===== config.mk =====
export PLATFORM = asap7
export DESIGN_NAME = mca_dot_pipe
export DESIGN_NICKNAME = d
export VERILOG_FILES = /design/src/rtl/mca_pkg.sv /design/src/rtl/mca_sat_acc.sv /design/src/rtl/mca_dot_pipe.sv
export SDC_FILE = /design/constraint.sdc
export NUM_CORES = 1
export LEC_CHECK = 0
export BUFFER_PORTS_ARGS = -buffer_cell BUFx2_ASAP7_75t_R
export CAP_MARGIN = 25
export CORE_MARGIN = 0.75
export CORE_UTILIZATION = 50
export CORNER = TC
export DETAILED_ROUTE_END_ITERATION = 8
export PLACE_DENSITY = 0.7
export SYNTH_ARGS = -nofsm -noshare
export SYNTH_HDL_FRONTEND = slang
export SYNTH_SLANG_ARGS = --single-unit

===== constraint.sdc =====
# times in ps, capacitances in fF
create_clock -name clk -period 1010 [get_ports clk]
set_input_delay 101 -clock clk [delete_from_list [all_inputs] [get_ports clk]]
set_output_delay 101 -clock clk [all_outputs]
set_load 3 [all_outputs]

===== src/rtl/mca_pkg.sv =====
// Shared definitions for the multiply-accumulate dot-product block.
//  - Default operand and accumulator widths.
//  - mca_ovf: overflow detection for an ACC_W-bit add, given the operand
//    sign bits, the result sign bit and the carry out of the top bit.
package mca_pkg;

  localparam int MCA_DATA_W = 8;
  localparam int MCA_ACC_W  = 24;

  // Unsigned: the add overflowed when it carried out of the top bit.
  // Signed: two operands of equal sign produced a result of the other sign.
  function automatic logic mca_ovf(input logic sgn,
                                   input logic a_msb,
                                   input logic b_msb,
                                   input logic s_msb,
                                   input logic carry);
    if (sgn) return (a_msb == b_msb) && (s_msb != a_msb);
    return carry;
  endfunction

endpackage


===== src/rtl/mca_sat_acc.sv =====
// Combinational ACC_W-bit adder with overflow flag and optional saturation.
// Ports:
//  a, b  in   ACC_W  addends (two's complement when SIGNED=1)
//  sum   out  ACC_W  clamped (SATURATE=1) or wrapped (SATURATE=0) sum
//  ovf   out  1      the exact sum does not fit in ACC_W bits
module mca_sat_acc
  import mca_pkg::*;
#(
  parameter int ACC_W    = MCA_ACC_W,
  parameter int SIGNED   = 0,
  parameter int SATURATE = 1
) (
  input  logic [ACC_W-1:0] a,
  input  logic [ACC_W-1:0] b,
  output logic [ACC_W-1:0] sum,
  output logic             ovf
);

  logic [ACC_W:0] raw;
  logic           ext_a;
  logic           ext_b;

  // On overflow the direction is given by the operand sign: two positives
  // overflow upwards, two negatives downwards. Unsigned only overflows upwards.
  function automatic logic [ACC_W-1:0] clamp(input logic [ACC_W-1:0] wrapped,
                                             input logic             over,
                                             input logic             a_msb);
    if (!over || (SATURATE == 0)) return wrapped;
    if (SIGNED == 0) return '1;
    if (a_msb) return {1'b1, {(ACC_W-1){1'b0}}};
    return {1'b0, {(ACC_W-1){1'b1}}};
  endfunction

  always_comb begin
    ext_a = (SIGNED != 0) ? a[ACC_W-1] : 1'b0;
    ext_b = (SIGNED != 0) ? b[ACC_W-1] : 1'b0;
    raw   = {ext_a, a} + {ext_b, b};
    ovf   = mca_ovf(SIGNED != 0, a[ACC_W-1], b[ACC_W-1], raw[ACC_W-1], raw[ACC_W]);
    sum   = clamp(raw[ACC_W-1:0], ovf, a[ACC_W-1]);
  end

endmodule


===== src/rtl/mca_dot_pipe.sv =====
// Pipelined dot-product engine: multiplies (a,b) pairs in stage 1 and
// accumulates them in stage 2 over VEC_LEN terms (or fewer when in_last is
// set), presenting one result beat per vector with an overflow flag.
// Ports:
//  clk        in   1        rising-edge clock
//  reset      in   1        asynchronous active-low reset
//  clear      in   1        sync flush of partial vector and stage-1 product
//  in_valid   in   1        operand pair valid
//  in_ready   out  1        pair accepted this cycle
//  in_a/in_b  in   DATA_W   operands
//  in_last    in   1        pair closes the vector
//  out_valid  out  1        result held
//  out_ready  in   1        consumer takes the result
//  out_data   out  ACC_W    dot product
//  out_ovf    out  1        overflow occurred within the vector
//  out_count  out  CNT_W    number of terms in the result
module mca_dot_pipe
  import mca_pkg::*;
#(
  parameter int DATA_W   = MCA_DATA_W,
  parameter int ACC_W    = MCA_ACC_W,
  parameter int VEC_LEN  = 4,
  parameter int SIGNED   = 0,
  parameter int SATURATE = 1,
  localparam int CNT_W   = $clog2(VEC_LEN + 1)
) (
  input  logic              clk,
  input  logic              reset,
  input  logic              clear,
  input  logic              in_valid,
  output logic              in_ready,
  input  logic [DATA_W-1:0] in_a,
  input  logic [DATA_W-1:0] in_b,
  input  logic              in_last,
  output logic              out_valid,
  input  logic              out_ready,
  output logic [ACC_W-1:0]  out_data,
  output logic              out_ovf,
  output logic [CNT_W-1:0]  out_count
);

  localparam int PROD_W = 2 * DATA_W;

  generate
    if (ACC_W < 2 * DATA_W) begin : g_acc_w_chk
      $error("mca_dot_pipe: ACC_W must be >= 2*DATA_W");
    end
    if (VEC_LEN < 1) begin : g_vec_len_chk
      $error("mca_dot_pipe: VEC_LEN must be >= 1");
    end
  endgenerate

  logic adv;

  logic               [PROD_W-1:0] prod_u_p0;
  logic signed        [PROD_W-1:0] prod_s_p0;
  logic               [PROD_W-1:0] prod_p0;

  logic [PROD_W-1:0] prod_p1;
  logic              vld_p1;
  logic              last_p1;

  logic [CNT_W-1:0] cnt;
  logic [ACC_W-1:0] acc;
  logic             ovf_acc;

  logic [ACC_W-1:0] prod_ext_p1;
  logic [ACC_W-1:0] acc_in_p1;
  logic [ACC_W-1:0] sum_p1;
  logic             ovf_p1;
  logic             vec_end_p1;
  logic             load_p2;

  // A held, unconsumed result freezes the whole pipeline.
  assign adv      = !(out_valid && !out_ready);
  assign in_ready = adv;

  // ---- stage 0: operand multiply ----
  always_comb begin
    prod_u_p0 = {{DATA_W{1'b0}}, in_a} * {{DATA_W{1'b0}}, in_b};
    prod_s_p0 = $signed({{DATA_W{in_a[DATA_W-1]}}, in_a}) *
                $signed({{DATA_W{in_b[DATA_W-1]}}, in_b});
    prod_p0   = (SIGNED != 0) ? prod_s_p0 : prod_u_p0;
  end

  always_ff @(posedge clk or negedge reset) begin
    if (!reset) begin
      prod_p1 <= '0;
      vld_p1  <= 1'b0;
      last_p1 <= 1'b0;
    end else if (clear) begin
      vld_p1  <= 1'b0;
    end else if (adv) begin
      prod_p1 <= prod_p0;
      vld_p1  <= in_valid;
      last_p1 <= in_last;
    end
  end

  // ---- stage 1: accumulate ----
  always_comb begin
    prod_ext_p1 = ((SIGNED != 0) && prod_p1[PROD_W-1]) ? '1 : '0;
    prod_ext_p1[PROD_W-1:0] = prod_p1;
    acc_in_p1   = (cnt == '0) ? '0 : acc;
    vec_end_p1  = last_p1 || (cnt == CNT_W'(VEC_LEN - 1));
    load_p2     = adv && vld_p1 && vec_end_p1 && !clear;
  end

  mca_sat_acc #(
    .ACC_W    (ACC_W),
    .SIGNED   (SIGNED),
    .SATURATE (SATURATE)
  ) u_sat_acc (
    .a   (acc_in_p1),
    .b   (prod_ext_p1),
    .sum (sum_p1),
    .ovf (ovf_p1)
  );

  always_ff @(posedge clk or negedge reset) begin
    if (!reset) begin
      cnt     <= '0;
      acc     <= '0;
      ovf_acc <= 1'b0;
    end else if (clear) begin
      cnt     <= '0;
      acc     <= '0;
      ovf_acc <= 1'b0;
    end else if (adv && vld_p1) begin
      if (vec_end_p1) begin
        cnt     <= '0;
        acc     <= '0;
        ovf_acc <= 1'b0;
      end else begin
        cnt     <= cnt + CNT_W'(1);
        acc     <= sum_p1;
        ovf_acc <= ovf_acc | ovf_p1;
      end
    end
  end

  // ---- stage 2: result register ----
  // A new result may load on the same edge the previous one is consumed.
  always_ff @(posedge clk or negedge reset) begin
    if (!reset) begin
      out_valid <= 1'b0;
      out_data  <= '0;
      out_ovf   <= 1'b0;
      out_count <= '0;
    end else if (load_p2) begin
      out_valid <= 1'b1;
      out_data  <= sum_p1;
      out_ovf   <= ovf_acc | ovf_p1;
      out_count <= cnt + CNT_W'(1);
    end else if (out_valid && out_ready) begin
      out_valid <= 1'b0;
    end
  end

endmodule


==> results.sh, run 1 <==
export IMPL_outcome="completed"
export IMPL_route_antenna_remaining_nets=0
export IMPL_worstMarginPinSlew_ps=261.2
export IMPL_clock_fmax_ghz=1.262
export IMPL_cts_buffers_inserted=9
export IMPL_route_m3_wl_um=886
export IMPL_drc=0
export IMPL_worst_ir_drop_vdd_uv=1189
export IMPL_cts_setup_buffers=0
export IMPL_place_gp_congestion=0.5565
export IMPL_p_seq_frac=0.275
export IMPL_die_area_um2=250.3
export IMPL_setup_viol=0
export IMPL_p_comb_frac=0.600
export IMPL_yosys_warnings=1
export IMPL_start_kind="input pin"
export IMPL_finalNetCount=928
export IMPL_num_vias=6662
export IMPL_m2_length_um=711
export IMPL_area_delta_synth_final_pct=8.119
export IMPL_critPathKind="input pin to register"
export IMPL_synth_seq_cells=75
export IMPL_maxSlewHeadroom=0.1838
export IMPL_min_period_ps=792.2
export IMPL_finalWirelength_mm=1.754
export IMPL_swShare=0.4167
export IMPL_netlist_area_um2=102.5
export IMPL_tns_ps=0
export IMPL_p_int_mw=0.2734
export IMPL_critPathCaptureType="register"
export IMPL_overflow=0
export IMPL_hold_depth=1
export IMPL_rsz0062_at_grt="no"
export IMPL_synth_area_per_cell_um2=0.1318
export IMPL_chipHeight_um=15.82
export IMPL_syn_instance_count=778
export IMPL_whs_ps=56.71
export IMPL_clock_sinks=75
export IMPL_clkLatencyLatePin_ps=65
export IMPL_h_tree_depth=3
export IMPL_viasPerCell=6.805
export IMPL_power_density_mw_per_mm2=4230
export IMPL_num_antenna_cells=0
export IMPL_cp_cell_sequence="BUFx2 -> AND2x2 -> FAx1 -> INVx1 -> FAx1 -> INVx1 -> FAx1 -> INVx1 -> FAx1 -> OR2x2 -> AND3x1 -> AO32x1 -> OA21x2 -> AO211x2 -> OA211x2 -> OA211x2 -> OA33x2 -> XNOR2x2 -> AO21x1"
export IMPL_cp_arrival_ps=837
export IMPL_cts_clk_slew_worst_paths_ps=25
export IMPL_grt_pass1_vias=6244
export IMPL_synth_distinct_cells=45
export IMPL_hold_viol=0
export IMPL_synth_seq_area_share=0.2773
export IMPL_start_util=0.5104
export IMPL_p_sw_mw=0.1954
export IMPL_cp_common_cell="FAx1"
export IMPL_grt_pass1_wl_mm=2.952
export IMPL_port_buffers=51
export IMPL_rows=52
export IMPL_fin_cells=979
export IMPL_wl_per_cell_um=1.792
export IMPL_max_stage_delay_ps=164
export IMPL_hp_class="register to register"
export IMPL_power_mw=0.4689
export IMPL_firstDrtPassIters=4
export IMPL_dp_hpwl_mm=1.328
export IMPL_coreArea_um2=200.9
export IMPL_crit_fanout=14
export IMPL_skew_ps=4.545
export IMPL_io_pins=52
export IMPL_p_clk_frac=0.124
export IMPL_m4_length_um=126
export IMPL_p_leak_nw=77.52
export IMPL_grt_total_usage=0.08954
export IMPL_cts_root_buffer="BUFx4"
export IMPL_drt_iter0_drc=165
export IMPL_max_clock_path_buffers=2
export IMPL_fin_crit_sh=0.7843
export IMPL_cts_resized=0
export IMPL_drive_gt1_frac=0.3714
export IMPL_cts_hold_buf=0
export IMPL_cts_tree="done"
export IMPL_grt_max_degree=76
export IMPL_finalMaxSlewViolations=0
export IMPL_synth_flop_cell="DFFASRHQNx1"
export IMPL_async_reset_ff_frac=1.000
export IMPL_slowest_stage="FAx1"
export IMPL_required_ps=1055
export IMPL_worstRegToRegCells=17
export IMPL_maxCapViolCount=0
export IMPL_fp_dieW_um=15.82
export IMPL_post_place_cells=962
-- sequential cells by signal, summed over array words and instances (netlist names) --
name       flops
acc           24
cnt            3
last_p1        1
out_count      3
out_data      24
out_ovf        1
out_valid      1
ovf_acc        1
prod_p1       16
vld_p1         1
-- layer usage --
metal | global-route usage | part of all wire
M2 | 0.2157 | 0.41
M5 | 0.02159 | 0.017
M6 | 0 | 0
M3 | 0.1869 | 0.51
M4 | 0.01149 | 0.072
M7 | 0 | 0
-- layout make-up --
| class | instances | area [µm²] |
|---|---|---|
| Inverter | 104 | 4.549 |
| Sequential cell | 75 | 28.43 |
| Tie cell | 75 | 3.281 |
| Clock buffer | 13 | 1.443 |
| Tap cell | 104 | 3.033 |
| Fill cell | 1088 | 90.05 |
| Timing Repair Buffer | 56 | 4.389 |
| Multi-Input combinational cell | 549 | 65.49 |
| Clock inverter | 3 | 0.2479 |
-- cell families after synthesis --
logic type,count (synthesis),synth area share
other cells,1,0.0004266
fa+ha+maj,55,0.09598
compound gates,181,0.2158
buf+inv,153,0.08361
simple gates,245,0.2202
xor+xnor,68,0.1066
flops,75,0.2773
-- power by group through the flow --
| stage | logic [mW] | clock network [mW] | registers [mW] |
|---|---|---|---|
| 4_1_cts | 0.283 | 0.0589 | 0.129 |
| 3_3_place_gp | 0.281 | 0 | 0.131 |
| 6_report | 0.282 | 0.0583 | 0.129 |
| 3_5_place_dp | 0.282 | 0 | 0.131 |
| 2_1_floorplan | 0.262 | 0 | 0.122 |
| 5_1_grt | 0.295 | 0.0618 | 0.131 |
-- layout by cell type (no fill, tap or decap), drive strengths merged, types with 5 or more instances in the layout --
cell       count
AND2          89
AND3          28
AO21          39
AO221          6
AO32          10
AOI21         26
AOI211        10
BUF           69
DFFASRHQN     75
FA            36
INV          107
MAJ           19
NAND2         30
NOR2          37
OA21          29
OA211         10
OA31           5
OAI21         20
OAI22         15
OR2           22
OR3           24
TIEHI         75
XNOR2         50
XOR2          18
-- cell usage after synthesis, types with 9 or more instances --
cell         instances  area [µm²]
AO32x1               9       1.050
AND2x2              83       7.261
DFFASRHQNx1         75       28.43
XNOR2x2             48       7.698
INVx1              104       4.549
MAJx2               19       2.493
OR2x2               22       1.925
AOI21x1             26       3.033
AND3x1              27       2.362
XOR2x2              18       2.887
OA211x2             10       1.166
NAND2x1             28       2.449
OA21x2              29       2.960
OAI22x1             15       2.187
OR3x1               24       2.100
BUFx2               40       2.916
AOI211x1            10       1.750
FAx1                36       7.348
AO21x1              39       3.412
OAI21x1             20       2.333
NOR2x1              36       3.149
-- worst paths after layout --
path	from	end	slack, ps
max in group asynchronous	reset	acc[10]	861
worst min-delay path	out_data[18]	out_data[18]	57
min in group asynchronous	reset	acc[0]	62
worst max register to register	cnt[2]	out_data[15]	248
worst max-delay path	in_a[0]	prod_p1[14]	218
worst min register to register	out_data[18]	out_data[18]	57
-- critical path: cells and delay by family --
kind	cells	cell delay, ps
compound gates	7	223
xor+xnor	1	30
simple gates	3	107
buf+inv	4	90
fa+ha+maj	4	284
-- stage by stage --
stage,utilization,setup WS (ps),area [µm²]
CTS,0.5502,220.4,110.5
global route,0.5518,192.1,110.9
global placement,0.5418,157.8,108.9
floorplan,-,235.4,105.8
detailed placement,0.5418,152.6,108.9
finish,0.5518,217.8,110.9
Power figures use the tool's default switching activity.
==> inputs of run 2 (changes only) <==
PLACE_DENSITY = 0.72   (was 0.7)
clock period = 650 ps   (was 1010 ps; I/O delays follow)
==> run 2 against run 1 <==
Effect of this change: non-clock buffer count up 64; combinational power up 71%; via count up 5.9%; critical path type unchanged; critical endpoint is now prod_p1[13]; largest power group unchanged; highest routed layer unchanged.
==> results.sh, run 2 (synthesis gave the netlist of run 1 again) <==
export IMPL_start_util=0.5104
export IMPL_worstMarginPinSlew_ps=253.6
export IMPL_clock_fmax_ghz=1.609
export IMPL_n_fill_cell=1094
export IMPL_drt_iter0_drc=243
export IMPL_chipHeight_um=15.82
export IMPL_cp_cell_sequence="BUFx2 -> BUFx3 -> AND2x2 -> BUFx3 -> MAJx2 -> FAx1 -> XOR2x2 -> FAx1 -> MAJx2 -> MAJx2 -> MAJx2 -> MAJx2 -> MAJx2 -> MAJx2 -> OA21x2 -> AO21x1 -> XNOR2x2 -> OA21x2"
export IMPL_viasPerCell=6.761
export IMPL_finalWirelength_mm=1.795
export IMPL_dp_hpwl_mm=1.410
export IMPL_drc=0
export IMPL_finalMaxSlewViolations=0
export IMPL_final_common_cell="INVx1"
export IMPL_maxCapViolCount=0
export IMPL_p_leak_nw=87.07
export IMPL_rows=52
export IMPL_cts_clk_slew_worst_paths_ps=23
export IMPL_clkLatencyLatePin_ps=64
export IMPL_overflow=0
export IMPL_num_vias=7052
export IMPL_cp_arrival_ps=667
export IMPL_slowest_stage="FAx1"
export IMPL_hold_viol=0
export IMPL_top_layer="M5"
export IMPL_h_tree_depth=3
export IMPL_clock_sinks=75
export IMPL_cts_tree="done"
export IMPL_firstDrtPassIters=4
export IMPL_worst_ir_drop_vdd_uv=2172
export IMPL_fin_cells=1043
export IMPL_critPathCaptureType="register"
export IMPL_finalNetCount=992
export IMPL_grt_total_usage=0.09279
export IMPL_skew_ps=5.398
export IMPL_cts_root_buffer="BUFx4"
export IMPL_crit_fanout=4
export IMPL_critPathKind="input pin to register"
export IMPL_maxSlewHeadroom=0.2076
export IMPL_hp_class="input pin to asynchronous set/reset pin"
export IMPL_rsz0062_at_grt="no"
export IMPL_max_clock_path_buffers=2
export IMPL_grt_pass1_wl_mm=3.073
export IMPL_io_pins=52
export IMPL_m2_length_um=686
export IMPL_tns_ps=0
export IMPL_route_m3_wl_um=956
export IMPL_top_regs="acc x24, out_data x24, prod_p1 x16"
export IMPL_grt_max_degree=76
export IMPL_grt_pass1_vias=6773
export IMPL_p_int_mw=0.4752
export IMPL_place_gp_congestion=0.5808
export IMPL_max_stage_delay_ps=87
export IMPL_p_clk_frac=0.134
export IMPL_multi_input_area_um2=66.02
export IMPL_cts_resized=0
export IMPL_outcome="completed"
export IMPL_post_place_cells=1025
export IMPL_area_delta_synth_final_pct=14.60
export IMPL_setup_viol=0
export IMPL_p_comb_frac=0.615
export IMPL_p_sw_mw=0.3095
export IMPL_route_antenna_remaining_nets=0
export IMPL_cts_setup_buffers=0
export IMPL_regArea_um2=28.43
export IMPL_num_antenna_cells=0
export IMPL_min_period_ps=621.4
export IMPL_port_buffers=51
export IMPL_power_density_mw_per_mm2=6679
export IMPL_layout_common_cells="INVx1, AND2x2, DFFASRHQNx1, TIEHIx1, BUFx3"
export IMPL_required_ps=695
export IMPL_p_seq_frac=0.250
export IMPL_start_kind="input pin"
export IMPL_m4_length_um=123
export IMPL_cts_buffers_inserted=9
export IMPL_drive_gt1_frac=0.4164
export IMPL_fp_dieW_um=15.82
export IMPL_fin_crit_sh=0.9561
export IMPL_coreArea_um2=200.9
export IMPL_wl_per_cell_um=1.721
export IMPL_cts_hold_buf=0
export IMPL_die_area_um2=250.3
export IMPL_swShare=0.3944
export IMPL_cp_common_cell="MAJx2"
-- run 2: cell count changes in the layout (fill, tap and decap cells not counted), sizes merged --
cell | previous run | this run
BUF | 69 | 135
INV | 107 | 105
-- run 2: metal layers --
metal,track usage,up-vias
M6,0,0
M2,0.2125,3985
M7,0,-
M1,-,2711
M5,0.01578,0
M3,0.2060,323
M4,0.01388,33
-- run 2: stage by stage --
step                area (µm²)  setup slack [ps]  power, mW    util  hold WS, ps
CTS                      117.0             15.43     0.7871  0.5823        31.35
global route             117.5             8.791     0.8164  0.5849        22.22
global placement         114.9            -38.11     0.6785  0.5719        56.85
detailed placement       114.9            -51.58     0.6830  0.5719        57.29
floorplan                108.3            -69.39     0.6115       -        43.84
finish                   117.5             28.56     0.7848  0.5849        23.25
-- run 2: final timing paths --
kind                              start      endpoint  slack (ps)  cells after the start
setup / recovery                in_b[4]   prod_p1[13]          29                     18
hold / removal                    reset   out_data[2]          23                      2
setup reg to reg                 cnt[2]  out_data[15]          50                     18
hold reg to reg            out_data[18]  out_data[18]          57                      1
max in group asynchronous         reset       acc[12]         540                      3
min in group clk                in_last       last_p1          34                      3
-- run 2: cell type report --
type / instances / area share
repair buffers: 120 / 0.08598
tie cells: 75 / 0.02792
well taps: 104 / 0.02581
clock buffers: 15 / 0.01687
inverters: 104 / 0.03883
clock inverters: 1 / 0.0008685
multi-input cells: 549 / 0.5618
flip-flops and latches: 75 / 0.2419
-- run 2: power groups by stage --
stage | clock network, mW | registers (mW) | logic, mW
after floorplan | 0 | 0.190 | 0.422
after global placement | 0 | 0.200 | 0.479
after detailed placement | 0 | 0.200 | 0.483
after CTS | 0.107 | 0.197 | 0.484
after global routing | 0.110 | 0.200 | 0.506
final | 0.105 | 0.196 | 0.483
-- run 2: worst max-delay path: cells and delay by family --
family | cells | cell delay, ps
simple gates | 1 | 21
xor+xnor | 2 | 78
buf+inv | 3 | 59
compound gates | 3 | 70
fa+ha+maj | 9 | 371
==> inputs of run 3 (changes only) <==
CORE_MARGIN = 1.5   (was 0.75)
PLACE_DENSITY = 0.7   (was 0.72)
clock period = 610 ps   (was 650 ps; I/O delays follow)
==> run 3 against run 2 <==
Effect of this change: worst hold slack worse by 6.4 ps; sequential cell count did not move; clock skew is 0.17 ps higher; non-clock buffer count rose by 19; cell count increased by 1.8%; wire length is 1.7% higher; register-to-register slack lost 31 ps; clock power shrank 13%; sequential share of layout area fell by 0.37 points; critical path type unchanged; largest cell class unchanged; largest power group unchanged.
==> results.sh, run 3 (synthesis gave the netlist of run 1 again) <==
export IMPL_r2r_start="cnt[2]"
export IMPL_die_area_um2=300.0
export IMPL_rows=52
export IMPL_io_pins=52
export IMPL_maxCapViolCount=0
export IMPL_top_regs="acc x24, out_data x24, prod_p1 x16"
export IMPL_crit_fanout=6
export IMPL_start_util=0.5123
export IMPL_power_mw=0.8327
export IMPL_required_ps=655
export IMPL_firstDrtPassIters=4
export IMPL_hold_viol=0
export IMPL_cts_root_buffer="BUFx4"
export IMPL_clkLatencyLatePin_ps=66
export IMPL_utilization=0.5962
export IMPL_hp_class="input pin to asynchronous set/reset pin"
export IMPL_finalWirelength_mm=1.825
export IMPL_grt_pass1_vias=6517
export IMPL_place_gp_congestion=0.5760
export IMPL_drt_iter0_drc=144
export IMPL_cp_arrival_ps=653
export IMPL_setup_viol=0
export IMPL_cts_tree="done"
export IMPL_viasPerCell=6.680
export IMPL_fp_dieW_um=17.32
export IMPL_outcome="completed"
export IMPL_dp_hpwl_mm=1.468
export IMPL_finalNetCount=1011
export IMPL_whs_ps=16.83
export IMPL_num_vias=7094
export IMPL_area_delta_synth_final_pct=16.37
export IMPL_rsz0062_at_grt="yes"
export IMPL_fin_cells=1062
export IMPL_setup_ws_ps=2.639
export IMPL_clock_sinks=75
export IMPL_final_common_cell="INVx1"
export IMPL_start_kind="input pin"
export IMPL_grt_max_degree=42
export IMPL_clock_fmax_ghz=1.646
export IMPL_worst_ir_drop_vdd_uv=2244
export IMPL_worstMarginPinSlew_ps=217.2
export IMPL_p_leak_nw=89.43
export IMPL_overflow=0
export IMPL_grt_pass1_wl_mm=3.048
export IMPL_chipHeight_um=17.32
export IMPL_fin_crit_sh=0.9957
export IMPL_post_place_cells=1038
export IMPL_place_ws_ps=-72.23
export IMPL_min_period_ps=607.4
export IMPL_tns_ps=0
export IMPL_critPathKind="input pin to register"
export IMPL_wl_per_cell_um=1.718
export IMPL_r2r_end="out_data[15]"
export IMPL_critPathCaptureType="register"
export IMPL_h_tree_depth=3
export IMPL_max_clock_path_buffers=2
export IMPL_design_area_um2=119.3
export IMPL_skew_ps=5.568
export IMPL_maxSlewHeadroom=0.3211
export IMPL_coreArea_um2=200.2
export IMPL_finalMaxSlewViolations=0
export IMPL_cts_clk_slew_worst_paths_ps=28
export IMPL_layout_common_cells="INVx1, BUFx3, AND2x2"
export IMPL_num_antenna_cells=0
export IMPL_cts_buffers_inserted=9
export IMPL_place_area_um2=116.3
export IMPL_rrSetupSlack_ps=19
export IMPL_worstRegToRegCells=18
export IMPL_route_antenna_remaining_nets=0
export IMPL_port_buffers=51
export IMPL_drive_gt1_frac=0.4301
export IMPL_grt_total_usage=0.07474
export IMPL_drc=0
export IMPL_power_density_mw_per_mm2=6979
run 3: cell count changes in the layout (fill, tap and decap cells not counted), sizes merged:
cell | previous run | this run
CKINVDC | 0 | 1
INV | 105 | 109
BUF | 135 | 149
run 3: worst max-delay path, stage by stage:
cell and delay (ps):
BUFx3 20, BUFx6f 20, AND2x2 22, FAx1 43, INVx1 21, FAx1 39, INVx1 19, FAx1 70
INVx1 19, FAx1 64, AND2x2 36, OR3x1 31, AO211x2 23, OA211x2 37, OA211x2 37, OA33x2 40
XNOR2x2 30, AO21x1 18
run 3: area by class of cell:
| class | count | area, µm² |
|---|---|---|
| Timing Repair Buffer | 139 | 12.03 |
| Clock buffer | 10 | 0.9914 |
| Sequential cell | 75 | 28.43 |
| Clock inverter | 6 | 0.8019 |
| Inverter | 104 | 4.564 |
| Tie cell | 75 | 3.281 |
| Fill cell | 1149 | 80.83 |
| Tap cell | 104 | 3.033 |
| Multi-Input combinational cell | 549 | 66.19 |
run 3: power breakdown:
part / leakage (nW) / switching (mW) / internal (mW) / total (mW)
clock network: 1.87 / 0.0572 / 0.0341 / 0.0912
logic: 75.1 / 0.243 / 0.288 / 0.532
registers: 12.5 / 0.0404 / 0.169 / 0.210
total: 89.4 / 0.341 / 0.492 / 0.833
run 3: worst max path at each step:
stage                       start  cells past startpoint     endpoint  slack [ps]
after floorplan           in_b[6]                     19  prod_p1[14]        -105
after global placement    in_b[3]                     20  prod_p1[14]         -63
after detailed placement  in_b[3]                     21  prod_p1[14]         -72
after CTS                 in_b[2]                     18  prod_p1[14]         0.6
after global routing      in_b[3]                     21  prod_p1[14]         -20
final                     in_a[3]                     18  prod_p1[14]           3
run 3: per-layer routing:
| layer | wire, µm | vias up | GRT usage |
|---|---|---|---|
| M2 | 676 | 3996 | 0.1652 |
| M5 | 37 | 0 | 0.01640 |
| M6 | 0 | 0 | 0 |
| M4 | 126 | 44 | 0.01357 |
| M1 | - | 2750 | - |
| M7 | 0 | - | 0 |
| M3 | 985 | 304 | 0.1654 |
run 3: repair_timing:
| item | in CTS | in global routing |
|---|---|---|
| pin swaps | 10 | 28 |
| setup buffers | 3 | 5 |
| gates resized for setup | 3 | 12 |
| hold buffers | 0 | 0 |
| setup endpoints to repair | 1 | 4 |
